[src/rtl/mcalu_sched.sv]
// Two-port issue scheduler: DEPTH-entry circular queue feeding mcalu in enqueue order.
// Latency: enqueue-to-issue 1 cycle, no bypass. Backpressure: a port stalls when the queue lacks space; head holds on mcalu_stall.
module mcalu_sched #(
    parameter int DEPTH = 4
) (
    input  logic        clk,
    input  logic        rst,
    input  logic        exers0_valid,
    input  logic [4:0]  exers0_op,
    input  logic [6:0]  exers0_robid,
    input  logic [5:0]  exers0_rd,
    input  logic [31:0] exers0_op1,
    input  logic [31:0] exers0_op2,
    output logic        sched_stall0,
    input  logic        exers1_valid,
    input  logic [4:0]  exers1_op,
    input  logic [6:0]  exers1_robid,
    input  logic [5:0]  exers1_rd,
    input  logic [31:0] exers1_op1,
    input  logic [31:0] exers1_op2,
    output logic        sched_stall1,
    output logic        sched_mcalu_issue,
    output logic [4:0]  sched_mcalu_op,
    output logic [6:0]  sched_mcalu_robid,
    output logic [5:0]  sched_mcalu_rd,
    output logic [31:0] sched_mcalu_op1,
    output logic [31:0] sched_mcalu_op2,
    input  logic        mcalu_stall,
    input  logic        rob_flush
);
    localparam int PW = $clog2(DEPTH);
    localparam int CW = PW + 1;

    typedef struct packed {
        logic [4:0]  op;
        logic [6:0]  robid;
        logic [5:0]  rd;
        logic [31:0] op1;
        logic [31:0] op2;
    } entry_t;

    entry_t        mem_q [DEPTH];
    logic [PW-1:0] head_q, head_d, tail_q, tail_d, wr1_idx;
    logic [CW-1:0] count_q, count_d, free;
    logic          rr_q, rr_d;
    logic          acc0, acc1, contend, deq;
    entry_t        in0, in1, hd;

    assign in0 = '{op: exers0_op, robid: exers0_robid, rd: exers0_rd, op1: exers0_op1, op2: exers0_op2};
    assign in1 = '{op: exers1_op, robid: exers1_robid, rd: exers1_rd, op1: exers1_op1, op2: exers1_op2};

    // Space is judged on the registered count only; a same-cycle dequeue frees nothing.
    assign free    = CW'(DEPTH) - count_q;
    assign contend = ~rob_flush & exers0_valid & exers1_valid & (free == CW'(1));

    always_comb begin
        acc0 = 1'b0;
        acc1 = 1'b0;
        if (!rob_flush) begin
            if (free >= CW'(2)) begin
                acc0 = exers0_valid;
                acc1 = exers1_valid;
            end else if (free == CW'(1)) begin
                if (contend) begin
                    acc0 = ~rr_q;
                    acc1 = rr_q;
                end else begin
                    acc0 = exers0_valid;
                    acc1 = exers1_valid;
                end
            end
        end
    end

    assign sched_stall0      = exers0_valid & ~acc0 & ~rob_flush;
    assign sched_stall1      = exers1_valid & ~acc1 & ~rob_flush;
    assign sched_mcalu_issue = (count_q != '0) & ~rob_flush;
    assign deq               = sched_mcalu_issue & ~mcalu_stall;
    assign wr1_idx           = acc0 ? tail_q + PW'(1) : tail_q;

    always_comb begin
        head_d  = head_q + PW'(deq);
        tail_d  = tail_q + PW'(acc0) + PW'(acc1);
        count_d = count_q + CW'(acc0) + CW'(acc1) - CW'(deq);
        rr_d    = contend ? ~rr_q : rr_q;
        if (rob_flush) begin
            head_d  = '0;
            tail_d  = '0;
            count_d = '0;
        end
    end

    always_ff @(posedge clk) begin
        if (rst) begin
            head_q  <= '0;
            tail_q  <= '0;
            count_q <= '0;
            rr_q    <= 1'b0;
        end else begin
            head_q  <= head_d;
            tail_q  <= tail_d;
            count_q <= count_d;
            rr_q    <= rr_d;
        end
    end

    // Entry storage needs no reset; validity is tracked by count alone.
    always_ff @(posedge clk) begin
        if (acc0) mem_q[tail_q]  <= in0;
        if (acc1) mem_q[wr1_idx] <= in1;
    end

    assign hd                = mem_q[head_q];
    assign sched_mcalu_op    = hd.op;
    assign sched_mcalu_robid = hd.robid;
    assign sched_mcalu_rd    = hd.rd;
    assign sched_mcalu_op1   = hd.op1;
    assign sched_mcalu_op2   = hd.op2;
endmodule

[config.mk]
export PLATFORM = ihp-sg13g2
export DESIGN_NAME = mcalu_sched
export DESIGN_NICKNAME = d
export VERILOG_FILES = /design/src/rtl/mcalu_sched.sv
export SDC_FILE = /design/constraint.sdc
export NUM_CORES = 1
export LEC_CHECK = 0
export ABC_AREA = 1
export BUFFER_PORTS_ARGS = -buffer_cell sg13g2_buf_2
export CORE_MARGIN = 22
export CORE_UTILIZATION = 45
export CTS_BUF_LIST = sg13g2_buf_8
export DETAILED_ROUTE_END_ITERATION = 8
export PLACE_DENSITY = 0.66
export SLEW_MARGIN = 20
export SYNTH_ARGS = -nofsm -noshare
export SYNTH_HDL_FRONTEND = slang
export SYNTH_SLANG_ARGS = --single-unit
[constraint.sdc]
create_clock -name clk -period 2.3 [get_ports clk]
set_clock_uncertainty 0.2 [all_clocks]
set_input_delay 0.345 -clock clk [delete_from_list [all_inputs] [get_ports clk]]
set_output_delay 0.345 -clock clk [all_outputs]
set_load 0.01 [all_outputs]
[ihp-sg13g2_excerpts/config.mk]
# Excerpt of ihp-sg13g2/config.mk
# A value set with ?= is a default, which the design's own settings replace.
export DONT_USE_CELLS += \
sg13g2_lgcp_1 \
sg13g2_sighold \
sg13g2_slgcp_1 \
sg13g2_dfrbp_2
export MIN_ROUTING_LAYER    ?= Metal2
export MAX_ROUTING_LAYER    ?= Metal5
[ihp-sg13g2_excerpts/tech.lef]
# Excerpt of ihp-sg13g2/lef/sg13g2_tech.lef
LAYER Metal1
  TYPE ROUTING ;
  DIRECTION HORIZONTAL ;
  PITCH 0.42 ;
  WIDTH 0.16 ;
END Metal1
LAYER Metal2
  TYPE ROUTING ;
  DIRECTION VERTICAL ;
  PITCH 0.48 ;
  WIDTH 0.20 ;
END Metal2
LAYER Metal3
  TYPE ROUTING ;
  DIRECTION HORIZONTAL ;
  PITCH 0.42 ;
  WIDTH 0.20 ;
END Metal3
LAYER Metal4
  TYPE ROUTING ;
  DIRECTION VERTICAL ;
  PITCH 0.48 ;
  WIDTH 0.20 ;
END Metal4
LAYER Metal5
  TYPE ROUTING ;
  DIRECTION HORIZONTAL ;
  PITCH 0.42 ;
  WIDTH 0.20 ;
END Metal5
# Excerpt of ihp-sg13g2/lef/sg13g2_stdcell.lef
SITE CoreSite
  CLASS CORE ;
  SIZE 0.48 BY 3.78 ;
END CoreSite
[ihp-sg13g2_excerpts/setRC.tcl]
# Excerpt of ihp-sg13g2/setRC.tcl
# Resistance in kohm and capacitance in pF, per um of wire. Final timing uses extracted values instead.
set_layer_rc -layer Metal2 -resistance 2.53519E-03 -capacitance 1.69121E-04
set_layer_rc -layer Metal3 -resistance 1.54329E-03 -capacitance 1.82832E-04
set_layer_rc -layer Metal4 -resistance 6.31424E-04 -capacitance 1.66454E-04
set_layer_rc -layer Metal5 -resistance 6.84051E-04 -capacitance 8.57431E-05
set_wire_rc -signal -resistance 2.07259E-03 -capacitance 1.73072E-04
set_wire_rc -clock -resistance 2.48603E-03 -capacitance 1.44812E-04
[ihp-sg13g2_excerpts/cells.lib]
/* An excerpt, not the whole library; the values are those that the flow read. Cells: for some kinds
   of gate, the type with the most total area after synthesis (run 1). It also covers part of the
   worst setup path after synthesis (run 1). Some of that path's arcs have their delay table, with
   only the index points near the path's slews and loads. Where several tables fit an arc's edges,
   the slowest sets its delay; tables that set no delay on this path are left out. The other tables
   are samples, cut to their first index points. Everything else is left out. */
/* ihp-sg13g2/lib/sg13g2_stdcell_typ_1p20V_25C.lib */
library (sg13g2_stdcell_typ_1p20V_25C) {
  delay_model : table_lookup;
  capacitive_load_unit (1,pf);
  leakage_power_unit : "1pW";
  time_unit : "1ns";
  voltage_unit : "1V";
  nom_temperature : 25;
  nom_voltage : 1.2;
  operating_conditions (sg13g2_stdcell_typ_1p20V_25C) {
    process : 1;
    temperature : 25;
    voltage : 1.2;
  }
  lu_table_template (TIMING_DELAY_7x7ds1) {
    variable_1 : input_net_transition;
    variable_2 : total_output_net_capacitance;
  }
  power_lut_template (passive_POWER_7x1ds1) {
    variable_1 : input_transition_time;
  }
  cell (sg13g2_a21oi_1) {
    area : 9.072;
    cell_leakage_power : 114.477;
    pin (Y) {
      direction : "output";
      function : "!((A1*A2)+B1)";
      timing () {
        related_pin : "B1";
        timing_sense : negative_unate;
        timing_type : combinational;
        when : "(A1 * !A2)";
        cell_fall (TIMING_DELAY_7x7ds1) {
          index_1 ("0.0186, 0.0966, 0.174");
          index_2 ("0.001, 0.0234");
          values ( \
            "0.0222611, 0.0743531", \
            "0.0440485, 0.120523", \
            "0.0556424, 0.155019" \
          );
        }
      }
    }
    pin (A1) {
      direction : "input";
      capacitance : 0.00301392;
    }
    pin (A2) {
      direction : "input";
      capacitance : 0.00304949;
    }
    pin (B1) {
      direction : "input";
      capacitance : 0.00287829;
    }
  }
  cell (sg13g2_buf_8) {
    area : 23.5872;
    pin (X) {
      direction : "output";
      function : "A";
      timing () {
        related_pin : "A";
        timing_sense : positive_unate;
        timing_type : combinational;
        cell_fall (TIMING_DELAY_7x7ds1) {
          index_1 ("0.0186, 0.0966, 0.174");
          index_2 ("0.001, 0.1872, 0.312");
          values ( \
            "0.0630408, 0.128584, 0.164302", \
            "0.100198, 0.166951, 0.202729", \
            "0.124937, 0.193854, 0.229647" \
          );
        }
      }
    }
    pin (A) {
      direction : "input";
      capacitance : 0.00856578;
    }
  }
  cell (sg13g2_dfrbpq_1) {
    area : 48.9888;
    cell_leakage_power : 510.516;
    pin (Q) {
      direction : "output";
      function : "IQ";
    }
    pin (CLK) {
      direction : "input";
      capacitance : 0.00276968;
      internal_power () {
        rise_power (passive_POWER_7x1ds1) {
          index_1 ("0.0186, 0.0966, 0.174");
          values ( \
            "0.0110468, 0.0106605, 0.0106869" \
          );
        }
      }
    }
    pin (D) {
      direction : "input";
      capacitance : 0.00141962;
    }
    pin (RESET_B) {
      direction : "input";
      capacitance : 0.00508666;
    }
    ff (IQ,IQN) {
      clear : "RESET_B'";
      clocked_on : "CLK";
      next_state : "D";
    }
  }
  cell (sg13g2_inv_1) {
    area : 5.4432;
    pin (Y) {
      direction : "output";
      function : "!(A)";
      timing () {
        related_pin : "A";
        timing_sense : negative_unate;
        timing_type : combinational;
        cell_rise (TIMING_DELAY_7x7ds1) {
          index_1 ("0.0186, 0.0966");
          index_2 ("0.001, 0.0234");
          values ( \
            "0.0205647, 0.0848969", \
            "0.0398334, 0.127379" \
          );
        }
      }
    }
    pin (A) {
      direction : "input";
      capacitance : 0.00286745;
    }
  }
  cell (sg13g2_inv_4) {
    area : 10.8864;
    pin (Y) {
      direction : "output";
      function : "!(A)";
      timing () {
        related_pin : "A";
        timing_sense : negative_unate;
        timing_type : combinational;
        cell_fall (TIMING_DELAY_7x7ds1) {
          index_1 ("0.0186, 0.0966");
          index_2 ("0.001, 0.0936, 0.156");
          values ( \
            "0.0162646, 0.0721143, 0.106943", \
            "0.0319803, 0.117677, 0.155566" \
          );
        }
      }
    }
    pin (A) {
      direction : "input";
      capacitance : 0.0112211;
    }
  }
  cell (sg13g2_nand2_1) {
    area : 7.2576;
    cell_leakage_power : 81.2456;
    pin (Y) {
      direction : "output";
      function : "!(A*B)";
    }
    pin (A) {
      direction : "input";
      capacitance : 0.00288593;
    }
    pin (B) {
      direction : "input";
      capacitance : 0.00297812;
    }
  }
  cell (sg13g2_nand3_1) {
    area : 9.072;
    pin (Y) {
      direction : "output";
      function : "!(A*B*C)";
      timing () {
        related_pin : "A";
        timing_sense : negative_unate;
        timing_type : combinational;
        cell_rise (TIMING_DELAY_7x7ds1) {
          index_1 ("0.0186, 0.0966");
          index_2 ("0.001, 0.0234");
          values ( \
            "0.0256186, 0.0893872", \
            "0.0492942, 0.132368" \
          );
        }
      }
    }
    pin (A) {
      direction : "input";
      capacitance : 0.00287977;
    }
    pin (B) {
      direction : "input";
      capacitance : 0.00300949;
    }
    pin (C) {
      direction : "input";
      capacitance : 0.00297917;
    }
  }
  cell (sg13g2_nor2_2) {
    area : 10.8864;
    pin (Y) {
      direction : "output";
      function : "!(A+B)";
      timing () {
        related_pin : "B";
        timing_sense : negative_unate;
        timing_type : combinational;
        cell_rise (TIMING_DELAY_7x7ds1) {
          index_1 ("0.0186, 0.0966");
          index_2 ("0.001, 0.0234");
          values ( \
            "0.0310609, 0.0993172", \
            "0.0515849, 0.133242" \
          );
        }
      }
    }
    pin (A) {
      direction : "input";
      capacitance : 0.00580332;
    }
    pin (B) {
      direction : "input";
      capacitance : 0.00560432;
    }
  }
  cell (sg13g2_o21ai_1) {
    area : 9.072;
    pin (Y) {
      direction : "output";
      function : "!((A1+A2)*B1)";
      timing () {
        related_pin : "A2";
        timing_sense : negative_unate;
        timing_type : combinational;
        cell_rise (TIMING_DELAY_7x7ds1) {
          index_1 ("0.0186, 0.0966");
          index_2 ("0.001, 0.0234, 0.039");
          values ( \
            "0.0584838, 0.216364, 0.323736", \
            "0.0878974, 0.251992, 0.359716" \
          );
        }
      }
    }
    pin (A1) {
      direction : "input";
      capacitance : 0.00337155;
    }
    pin (A2) {
      direction : "input";
      capacitance : 0.0033406;
    }
    pin (B1) {
      direction : "input";
      capacitance : 0.00320963;
    }
  }
}
### Word-level counts from Yosys, hierarchy flattened

Memories as Yosys holds them, arrays and structs flattened. A register that Yosys moved wholly into a read port is not among the register bits.
Cells that the tools add are included.

* $lt $le $gt $ge: 1
* div/mod/pow operators: 0
* shift operators: 0
* add/subtract/negate cells: 8
* multiply operators: 0
* reduce and logical (&&, ||, !) cells: 2
* bitwise operators: 14
* eq/ne operators: 1
* mux-type cells: 14

Operators with widths (count)
* $mux W1: 12
* $and A1 B1 Y1: 9
* $add A2 B1 Y2: 3
* $add A3 B1 Y3: 2
* $not A1 Y1: 5
* $mux W2: 2
* $eq A3 B1 Y1 const B: 1
* $ge A3 B2 Y1 const B: 1
* $reduce_bool A3 Y1: 1
* $sub A3 B1 Y3: 1
* $sub A3 B3 Y3 const A: 1
* $add A2 B1 Y2 const B: 1
* $reduce_or A2 Y1: 1

* memories: 1
* latch bits: 0
* RAM bits: 328
* memory bits (read-only): 0
* word-level logic and storage cells: 45
* input bits: 170
* flip-flop bits (word level): 8

Memory list
* mem_q: words 4, bits a word 82, rd ports 1, clocked after memory_dff 1, write ports 2, line 42 `entry_t mem_q [DEPTH];`

### Longest topological paths before layout

Gate-level depths: netlist (run 1).

* depth after elaboration: 11
* depth in mapped cells: 19
* mapped depth without buffers: 14

### Least setup slack after synthesis (run 1)

OpenSTA, ideal clock, no wires.

* kind: in2reg
* from: input port rob_flush
* to: memory mem_q[1][11] (netlist name)
* data arrival time: 1.495 ns
* path slack: 0.477 ns
* data required time: 1.972 ns
* cell stages on the path: 19
* path through: inv_4 nand2_2 nor2b_2 nand3_1 buf_2 nand3_1 buf_8 inv_4 nor2_2 inv_1 nand2_2 nor2_2 buf_8 nand2_2 buf_8 buf_8 nor2_2 a21oi_1 o21ai_1

RTL lines
* start: declaration: line 29 `input logic rob_flush`
* end: declaration: line 42

### The excerpt's cells in the synthesized netlist (run 1)

Instances and area
* dfrbpq_1: count 336, area of all instances 16460.2 µm²
* nand2_1: count 423, area of all instances 3070.0 µm²
* a21oi_1: count 337, area of all instances 3057.3 µm²
* o21ai_1: count 331, area of all instances 3002.8 µm²
* inv_1: count 256, area of all instances 1393.5 µm²
* nor2_2: count 72, area of all instances 783.8 µm²
* buf_8: count 16, area of all instances 377.4 µm²
* nand3_1: count 7, area of all instances 63.5 µm²
* inv_4: count 2, area of all instances 21.8 µm²
* other types (17): count 471, area of all instances 4829.7 µm²
* total: count 2251, area of all instances 33060.0 µm²

### Worst setup path after synthesis (run 1), arc by arc

OpenSTA, ideal clock, no wires.

* kind: in2reg
* arrival at the input port: 0.3450 ns

Arcs
* inv_4: arc A->Y, transitions rise->fall, input slew 0.0000 ns, load 0.0142 pF, arc delay 0.0194 ns
* nand2_2: arc A->Y, transitions fall->rise, input slew 0.0141 ns, load 0.0117 pF, arc delay 0.0345 ns
* nor2b_2: arc A->Y, transitions rise->fall, input slew 0.0334 ns, load 0.0059 pF, arc delay 0.0302 ns
* nand3_1: arc A->Y, transitions fall->rise, input slew 0.0266 ns, load 0.0027 pF, arc delay 0.0329 ns
* buf_2: arc A->X, transitions rise->rise, input slew 0.0337 ns, load 0.0120 pF, arc delay 0.0801 ns
* nand3_1: arc A->Y, transitions rise->fall, input slew 0.0368 ns, load 0.0084 pF, arc delay 0.0959 ns
* buf_8: arc A->X, transitions fall->fall, input slew 0.0956 ns, load 0.0224 pF, arc delay 0.1074 ns
* inv_4: arc A->Y, transitions fall->rise, input slew 0.0265 ns, load 0.0114 pF, arc delay 0.0261 ns
* nor2_2: arc B->Y, transitions rise->fall, input slew 0.0208 ns, load 0.0060 pF, arc delay 0.0266 ns
* inv_1: arc A->Y, transitions fall->rise, input slew 0.0325 ns, load 0.0086 pF, arc delay 0.0472 ns
* nand2_2: arc A->Y, transitions rise->fall, input slew 0.0451 ns, load 0.0110 pF, arc delay 0.0583 ns
* nor2_2: arc B->Y, transitions fall->rise, input slew 0.0490 ns, load 0.0116 pF, arc delay 0.0740 ns
* buf_8: arc A->X, transitions rise->rise, input slew 0.0700 ns, load 0.0301 pF, arc delay 0.0923 ns
* nand2_2: arc A->Y, transitions rise->fall, input slew 0.0306 ns, load 0.0168 pF, arc delay 0.0669 ns
* buf_8: arc A->X, transitions fall->fall, input slew 0.0668 ns, load 0.0877 pF, arc delay 0.1169 ns
* buf_8: arc A->X, transitions fall->fall, input slew 0.0490 ns, load 0.0546 pF, arc delay 0.0965 ns
* nor2_2: arc B->Y, transitions fall->rise, input slew 0.0366 ns, load 0.0030 pF, arc delay 0.0420 ns
* a21oi_1: arc B1->Y, transitions rise->fall, input slew 0.0338 ns, load 0.0032 pF, arc delay 0.0320 ns
* o21ai_1: arc A2->Y, transitions fall->rise, input slew 0.0422 ns, load 0.0014 pF, arc delay 0.0703 ns

* data arrival time: 1.4947 ns
* data required time: 1.9717 ns
* path slack: 0.4770 ns

==> results.py, run 1 <==
metrics = {
    "timing": {
        "slew_headroom": 0.886,
        "drv_fanout": 0,
        "drv_slew": 0,
        "final.setup.tns_ps": 0,
        "fin_crit_ps": 2120,
        "fin_crit_sh": 0.923,
        "layout_setup_ws_ps": 176,
        "hold_violations": 0,
        "worst_pin_slew_ps": 286,
        "clock.fmax_mhz": 471,
        "rsz0062_at_grt": "no",
        "setup_viol": 0,
    },
    "setup_path": {
        "timing.rr.start": "count_q[0]",
        "crit_chain": "inv_1 -> buf_2 -> buf_1 -> buf_1 -> nand2_1 -> a22oi_1 -> buf_2",
        "critPathKind": "reg2out",
        "setup.worst_path.start": "head_q[0]",
        "critPathMaxFanout": 8,
        "slowest_delay_ps": 240,
        "cp.arrival_ps": 1580,
        "crit_required_ps": 1750,
        "end_kind": "output pin",
        "cpLargestDelayFamily": "buffers and inverters",
        "path_buf_inv": 5,
        "cp-start-kind": "register",
        "slowest_stage": "dfrbpq_1",
    },
    "hold_path": {
        "min_from": "exers1_rd[2]",
        "holdCritPathClass": "in2reg",
    },
    "pwr": {
        "swShare": 0.209,
        "total_power_w": 0.0160,
        "p_leak_nw": 2220,
        "power.share.clock": 0.209,
        "power.density_nw_per_um2": 398,
        "power_frac_comb": 0.143,
        "vdd_drop_max_v": 0.00707,
        "power_frac_seq": 0.648,
        "power.internal_w": 0.0126,
        "power_switching_w": 0.00334,
    },
    "detailed_routing": {
        "vias": 17500,
        "antenna_left": 0,
        "drcViolationCount": 0,
        "via_per_inst": 5.78,
        "drt_first_pass_iters": 4,
        "drtIter0Drc": 1078,
        "wl_per_cell_um": 26.5,
        "routed_wl_um": 80500,
    },
    "synth": {
        "ys_seq_area_frac": 0.498,
        "yosys.area_share.simple": 0.131,
        "synth_cell_type_count": 26,
        "synth_area_leaders": "dfrbpq_1, nand2_1, a21oi_1",
        "synth_comb_area_leader": "compound AO/OA/AOI/OAI gates",
        "syn-instance-count": 2251,
        "yosys.area.top_type": "dfrbpq_1",
        "synth_area_per_cell_um2": 14.7,
        "synth_compound_area_frac": 0.264,
        "ys_warn_count": 1,
        "synth.cell_area_um2": 33100,
        "muxShareOfSynthArea": 0,
        "synth_top_cells_by_count": "nand2_1, a21oi_1, dfrbpq_1",
        "ys_ff_latch": 336,
        "yosysMostFrequentCell": "nand2_1",
        "synth-xor-area-share": 0.000439,
        "yosys_most_used_dff": "dfrbpq_1",
        "synth_top_area_share": 0.498,
    },
    "global_route": {
        "grt_pass1_vias": 17600,
        "globalRouteTotalUtil": 0.104,
        "grt_max_degree": 9,
        "grt_antenna_before_repair": 0,
        "overflow": 0,
        "grt_pass1_wl_um": 122000,
    },
    "floorplanning": {
        "rows": 71,
        "start_util": 0.455,
        "dieHeight_um": 315,
        "fp.dieArea_um2": 99300,
        "pin_count": 255,
        "n_tap_cell": 0,
        "die_w_um": 315,
        "core_area_um2": 72700,
    },
    "cells_and_area": {
        "drive_above_1_share": 0.163,
        "n_fill_cell": 4239,
        "seq_area_um2": 16500,
        "fin_nets": 3201,
        "design_area_um2": 40100,
        "num_antenna_cells": 0,
        "utilization": 0.552,
        "multi_input_area_um2": 13100,
        "area_delta_synth_final_pct": 21.3,
    },
    "clocking": {
        "cts_buffer_depth": 3,
        "htreeDepth": 3,
        "clk_pin_slew_ps": 30,
        "cts_tree": "done",
        "cts_root_buffer": "buf_8",
        "clock-sinks": 336,
        "cts_setup_buffers": 0,
        "numCtsBuffers": 51,
        "clk_latency_ps": 310,
    },
    "status": {
        "outcome": "complete, no violations",
    },
    "place": {
        "place.port_buffers": 254,
        "hpwlAfterDp_um": 65200,
        "dpl-instance-area_um2": 38700,
        "preCtsSetupSlack_ps": 20.3,
        "gp_congestion": 0.543,
    },
    "job": {
        "maxCapViolCount": 0,
    },
}
[layer usage]
| layer | routed length (um) | global-route usage | part of all wire | vias up |
|---|---|---|---|---|
| Metal4 | 2890 | 0.000562 | 0.036 | 0 |
| Metal5 | 0 | 0 | 0 | - |
| Metal1 | - | - | - | 9112 |
| Metal2 | 41300 | 0.254 | 0.51 | 7946 |
| Metal3 | 36300 | 0.170 | 0.45 | 486 |
[power by group through the flow]
| stage | clock network [W] | logic (W) | registers [W] |
|---|---|---|---|
| floorplan | 0 | 0.00148 | 0.0102 |
| global placement | 0 | 0.00220 | 0.0104 |
| detailed placement | 0 | 0.00226 | 0.0104 |
| CTS | 0.00337 | 0.00228 | 0.0103 |
| global route | 0.00357 | 0.00258 | 0.0104 |
| finish | 0.00333 | 0.00228 | 0.0103 |
[worst reg2reg max path, stage delays in order (launching register included)]
cell and delay [ps]:
dfrbpq_1 240, nor2_2 80, nand2_1 90, nand4_1 130, buf_1 170, o21ai_1 220, nand2_2 180, buf_4 160
buf_2 100, buf_1 150, a21oi_1 110, o21ai_1 70, o21ai_1 40
[metrics by stage]
stage | cells | hold WS [ps]
6_report | 3035 | 48.2
5_1_grt | 3035 | 1.36
4_1_cts | 3034 | 7.70
3_5_place_dp | 2976 | 82.3
3_3_place_gp | 2975 | 78.2
2_1_floorplan | 2586 | 68.4
[flip-flops by register name, summed over array words and instances (netlist names)]
| register | count |
|---|---|
| rr_q | 1 |
| tail_q | 2 |
| count_q | 3 |
| mem_q | 328 |
| head_q | 2 |
[cell type report]
type	instances	share of cell area
clock buffers	57	0.0335
repair buffers	583	0.133
inverters	259	0.0355
flip-flops and latches	336	0.410
multi-input cells	1464	0.326
tie cells	336	0.0608
[worst paths after layout]
| check | slack [ps] | to | cells past startpoint |
|---|---|---|---|
| setup / recovery | 180 | sched_mcalu_op1[31] | 7 |
| hold / removal | 50 | mem_q[0][66] | 3 |
| setup reg to reg | 230 | mem_q[3][30] | 12 |
| hold reg to reg | 90 | mem_q[1][39] | 2 |
[cells in the final DEF (no fill, tap or decap)]
master / count
a21oi_1: 337
a22oi_1: 246
buf_1: 228
buf_2: 308
buf_4: 21
buf_8: 81
dfrbpq_1: 336
dlygate4sd3_1: 2
inv_1: 256
inv_2: 1
inv_4: 2
nand2_1: 423
nand2_2: 7
nand2b_1: 1
nand2b_2: 1
nand3_1: 7
nand3b_1: 1
nand4_1: 2
nor2_1: 22
nor2_2: 72
nor2b_1: 6
nor2b_2: 2
nor3_1: 5
o21ai_1: 331
tiehi: 336
xnor2_1: 1
[timing repair]
item / CTS / global route
resized for setup: 0 / 0
hold endpoints to repair: 1 / 1
hold buffers: 1 / 1
endpoints found under the setup margin: 0 / 0
[cell families after synthesis]
family,after synthesis
AOI/OAI and AO/OA,914
other,1
buffers and inverters,450
and+or+nand+nor,549
DFF,336
xor gates and xnor gates,1
(Power assumes the default switching activity.)
==> inputs of run 2 (changes only) <==
Settings changed: CTS_BUF_LIST sg13g2_buf_8 to not set.
==> results.py, run 2 (synthesis gave the netlist of run 1 again) <==
metrics = {
    "status": {
        "outcome": "complete, no violations",
    },
    "global_route": {
        "overflow": 0,
        "grt_antenna_before_repair": 0,
        "grt_pass1_wl_um": 125000,
        "grt_pass1_vias": 17800,
        "grt_max_degree": 9,
        "globalRouteTotalUtil": 0.106,
    },
    "setup_path": {
        "slowest_delay_ps": 230,
        "rr_worst_depth": 12,
        "crit_chain": "inv_1 -> buf_2 -> buf_1 -> buf_2 -> nand2_1 -> a22oi_1 -> buf_2",
        "slowest_stage": "dfrbpq_1",
        "cp.arrival_ps": 1550,
        "reg2reg_slack_ps": 210,
        "critPathMaxFanout": 8,
        "path_buf_inv": 5,
        "cp-start-kind": "register",
        "rr_endpoint": "mem_q[3][30]",
        "end_kind": "output pin",
        "crit_required_ps": 1750,
        "cpMostUsedCell": "buf_2",
        "critPathKind": "reg2out",
        "cpLargestDelayFamily": "buffers and inverters",
        "timing.rr.start": "count_q[0]",
    },
    "floorplanning": {
        "rows": 71,
        "dieHeight_um": 315,
        "fp.dieArea_um2": 99300,
        "core_area_um2": 72700,
        "pin_count": 255,
        "n_tap_cell": 0,
        "start_util": 0.455,
        "die_w_um": 315,
    },
    "cells_and_area": {
        "final_common_cell": "nand2_1",
        "final_cell_mix": "nand2_1, a21oi_1, dfrbpq_1, tiehi, o21ai_1",
        "regMostFlops": "mem_q",
        "reg_top3": "mem_q (328), count_q (3)",
        "multi_input_area_um2": 13100,
        "n_fill_cell": 4059,
        "drive_above_1_share": 0.161,
        "largest_reg_flops": 328,
        "fin_nets": 3259,
        "seq_area_um2": 16500,
        "area_delta_synth_final_pct": 27.3,
        "num_antenna_cells": 0,
    },
    "clocking": {
        "cts_tree": "done",
        "clock-sinks": 336,
        "cts_root_buffer": "buf_8",
        "cts_setup_buffers": 0,
        "clk_latency_ps": 330,
        "numCtsBuffers": 51,
        "cts_buffer_depth": 3,
        "clk_pin_slew_ps": 30,
        "htreeDepth": 3,
    },
    "hold_path": {
        "min_from": "exers1_op2[10]",
        "worst_hold_path.endpoint": "mem_q[0][10]",
        "holdCritPathClass": "in2reg",
        "whs_path_depth": 3,
    },
    "timing": {
        "setup_viol": 0,
        "hold_violations": 0,
        "drv_fanout": 0,
        "fin_crit_sh": 0.909,
        "fin_crit_ps": 2090,
        "slew_headroom": 0.888,
        "drv_slew": 0,
        "final.setup.tns_ps": 0,
        "clock.fmax_mhz": 478,
        "rsz0062_at_grt": "no",
        "worst_pin_slew_ps": 280,
        "layout_setup_ws_ps": 209,
    },
    "detailed_routing": {
        "via_per_inst": 5.77,
        "drcViolationCount": 0,
        "wl_per_cell_um": 26.5,
        "drtIter0Drc": 1089,
        "antenna_left": 0,
        "routed_wl_um": 82000,
        "vias": 17900,
        "drt_first_pass_iters": 5,
    },
    "place": {
        "hpwlAfterDp_um": 65200,
        "preCtsSetupSlack_ps": 20.3,
        "place.port_buffers": 254,
        "gp_congestion": 0.543,
    },
    "pwr": {
        "p_leak_nw": 2150,
        "power.density_nw_per_um2": 422,
        "vdd_drop_max_v": 0.00936,
    },
    "job": {
        "maxCapViolCount": 0,
    },
}
-- run 2: cell count changes in the layout (fill, tap and decap cells not counted) --
cell           previous run  this run
buf_1                   228       226
buf_16                    0        48
buf_2                   308       310
buf_8                    81        33
dlygate4sd3_1             2        60
-- run 2: area by class of cell --
| type | instances | area share |
|---|---|---|
| Multi-Input combinational cell | 1464 | 0.311 |
| Sequential cell | 336 | 0.391 |
| Inverter | 259 | 0.0338 |
| Clock buffer | 57 | 0.0568 |
| Timing Repair Buffer | 641 | 0.150 |
| Tie cell | 336 | 0.0579 |
-- run 2: worst max-delay path by stage --
stage               from             endpoint  cells past startpoint
2_1_floorplan  rob_flush         mem_q[1][11]                     19
4_1_cts        head_q[0]  sched_mcalu_op1[31]                      7
5_1_grt        head_q[1]  sched_mcalu_op1[20]                      6
3_5_place_dp   rob_flush         mem_q[3][22]                     15
3_3_place_gp   rob_flush         mem_q[3][19]                     13
6_report       head_q[0]  sched_mcalu_op1[31]                      7
-- run 2: worst min-delay path: cells and delay by family --
kind / cells / cell delay, ps
simple gates: 1 / 30
compound gates: 1 / 60
buf+inv: 1 / 70
-- run 2: what timing repair did --
item / CTS / global route
gates resized for setup: 0 / 2
hold buffers: 52 / 8
endpoints found under the hold margin: 73 / 9
setup endpoints to repair: 0 / 2
-- run 2: layer usage --
metal   GRT usage  vias to the layer above  wire length, um
Metal5          0                        -                7
Metal2      0.262                     8122            42600
Metal4   0.000518                        2             2960
Metal3      0.170                      502            36400
Metal1          -                     9225                -
-- run 2: power breakdown --
part | switching (W) | total (W) | internal (W)
Clock | 0.00176 | 0.00507 | 0.00330
Sequential | 0.000569 | 0.0104 | 0.00979
Combinational | 0.00128 | 0.00235 | 0.00107
-- run 2: stage by stage --
stage	hold WS (ps)	area (um^2)	utilization	total power, W	cells
after floorplan	68.4	35500	-	0.0117	2586
after global placement	78.2	38700	0.533	0.0126	2975
after detailed placement	82.3	38700	0.533	0.0127	2976
after CTS	0.203	42000	0.578	0.0178	3085
after global routing	0.524	42100	0.579	0.0184	3093
final	40.7	42100	0.579	0.0178	3093
==> inputs of run 3 (changes only) <==
Settings changed: BUFFER_PORTS_ARGS -buffer_cell sg13g2_buf_2 to not set, DONT_BUFFER_PORTS set to 1, PLACE_DENSITY 0.66 to not set, TNS_END_PERCENT set to 100.
==> results.py, run 3 (synthesis gave the netlist of run 1 again) <==
metrics = {
    "status": {
        "outcome": "complete, no violations",
    },
    "floorplanning": {
        "fp.dieArea_um2": 99300,
        "core_area_um2": 72700,
        "pin_count": 255,
        "die_w_um": 315,
        "dieHeight_um": 315,
        "n_tap_cell": 0,
        "start_util": 0.455,
        "rows": 71,
    },
    "setup_path": {
        "cp-start-kind": "register",
        "end_kind": "register",
        "crit_required_ps": 2320,
        "critPathMaxFanout": 8,
        "critPathKind": "reg2reg",
        "cp.arrival_ps": 2220,
    },
    "job": {
        "maxCapViolCount": 0,
    },
    "global_route": {
        "grt_pass1_wl_um": 126000,
        "globalRouteTotalUtil": 0.109,
        "grt_antenna_before_repair": 0,
        "grt_pass1_vias": 17700,
        "grt_max_degree": 9,
        "overflow": 0,
    },
    "place": {
        "gp_congestion": 0.532,
        "dpl.cell_count": 2722,
        "dpl-instance-area_um2": 36600,
        "hpwlAfterDp_um": 64200,
        "place.port_buffers": 0,
    },
    "timing": {
        "slew_headroom": 0.877,
        "drv_fanout": 0,
        "setup_viol": 0,
        "whs_ps": 32.7,
        "fin_crit_ps": 2200,
        "hold_violations": 0,
        "clock.fmax_mhz": 454,
        "fin_crit_sh": 0.957,
        "drv_slew": 0,
        "worst_pin_slew_ps": 308,
    },
    "clocking": {
        "cts_tree": "done",
        "cts_buffer_depth": 3,
        "clock-sinks": 336,
        "numCtsBuffers": 51,
        "htreeDepth": 3,
        "cts_root_buffer": "buf_8",
        "clk_pin_slew_ps": 30,
        "clk_latency_ps": 340,
    },
    "hold_path": {
        "holdCritPathClass": "in2reg",
    },
    "cells_and_area": {
        "n_fill_cell": 3859,
        "regMostFlops": "mem_q",
        "final_cell_mix": "nand2_1, a21oi_1, tiehi",
        "num_antenna_cells": 0,
        "largest_reg_flops": 328,
        "reg_top3": "mem_q (328), count_q (3)",
        "fin_nets": 3160,
        "drive_above_1_share": 0.0895,
        "design_area_um2": 42500,
        "area_delta_synth_final_pct": 28.5,
        "stdcell_count": 2994,
        "final_common_cell": "nand2_1",
    },
    "pwr": {
        "vdd_drop_max_v": 0.0165,
        "power.density_nw_per_um2": 417,
        "p_leak_nw": 2190,
        "total_power_w": 0.0177,
    },
    "detailed_routing": {
        "via_per_inst": 5.92,
        "routed_wl_um": 84600,
        "wl_per_cell_um": 28.3,
        "antenna_left": 0,
        "drtIter0Drc": 1207,
        "vias": 17700,
        "drt_first_pass_iters": 5,
        "drcViolationCount": 0,
    },
}
-- run 3: cell types whose count changed in the layout (fill, tap and decap cells not counted) --
cell,before,now
inv_1,256,255
buf_8,33,41
dfrbpq_1,336,333
buf_4,21,30
buf_1,226,210
buf_2,310,59
dlygate4sd3_1,60,211
nand2_1,423,422
inv_2,1,2
nand2_2,7,8
dfrbpq_2,0,3
-- run 3: cell type report --
type	instances	area, um^2	share of cell area
tie cells	336	2440	0.0574
multi-input cells	1464	13100	0.308
flip-flops and latches	336	16500	0.387
inverters	259	1420	0.0335
clock buffers	57	2390	0.0562
repair buffers	542	6700	0.158
-- run 3: power breakdown --
group | internal (W) | switching, W
clock | 0.00330 | 0.00178
combinational | 0.00104 | 0.00125
sequential | 0.00979 | 0.000551
-- run 3: worst max-delay path, cell delays in order, from the launching register on --
cell and delay (ps):
dfrbpq_2 210, nand2_2 50, nor2_2 80, nand3_1 100
nand3_1 70, buf_4 110, inv_4 30, nand2_2 50
xnor2_1 130, nor2b_2 160, buf_8 110, buf_1 190
a22oi_1 120, dlygate4sd3_1 430, nand2_1 40
-- run 3: layer usage --
metal   vias up  track usage  routed length, um
Metal1     9023            -                  -
Metal4        6      0.00251               3750
Metal3      569        0.177              37600
Metal2     8128        0.266              43200
Metal5        -            0                 24
-- run 3: repair_timing --
item | 4_1_cts | 5_1_grt
setup buffers | 0 | 5
endpoints found under the hold margin | 332 | 0
gates resized for setup | 0 | 10
hold buffers | 211 | 0
endpoints found under the setup margin | 0 | 69
-- run 3: stage by stage --
step | worst slack [ps] | util | TNS [ps]
floorplan | 477 | - | 0
global placement | 140 | 0.504 | 0
detailed placement | 57.6 | 0.504 | 0
CTS | 8.39 | 0.584 | 0
global route | -35.4 | 0.585 | -276
finish | 98.0 | 0.585 | 0
-- run 3: final timing paths --
kind	startpoint	to	slack (ps)	cells past startpoint
worst min register to register	mem_q[1][19]	mem_q[1][19]	90	2
worst max register to register	count_q[0]	mem_q[0][73]	100	14
worst min-delay path	exers1_op1[7]	mem_q[1][39]	30	4
worst max-delay path	count_q[0]	mem_q[0][73]	100	14
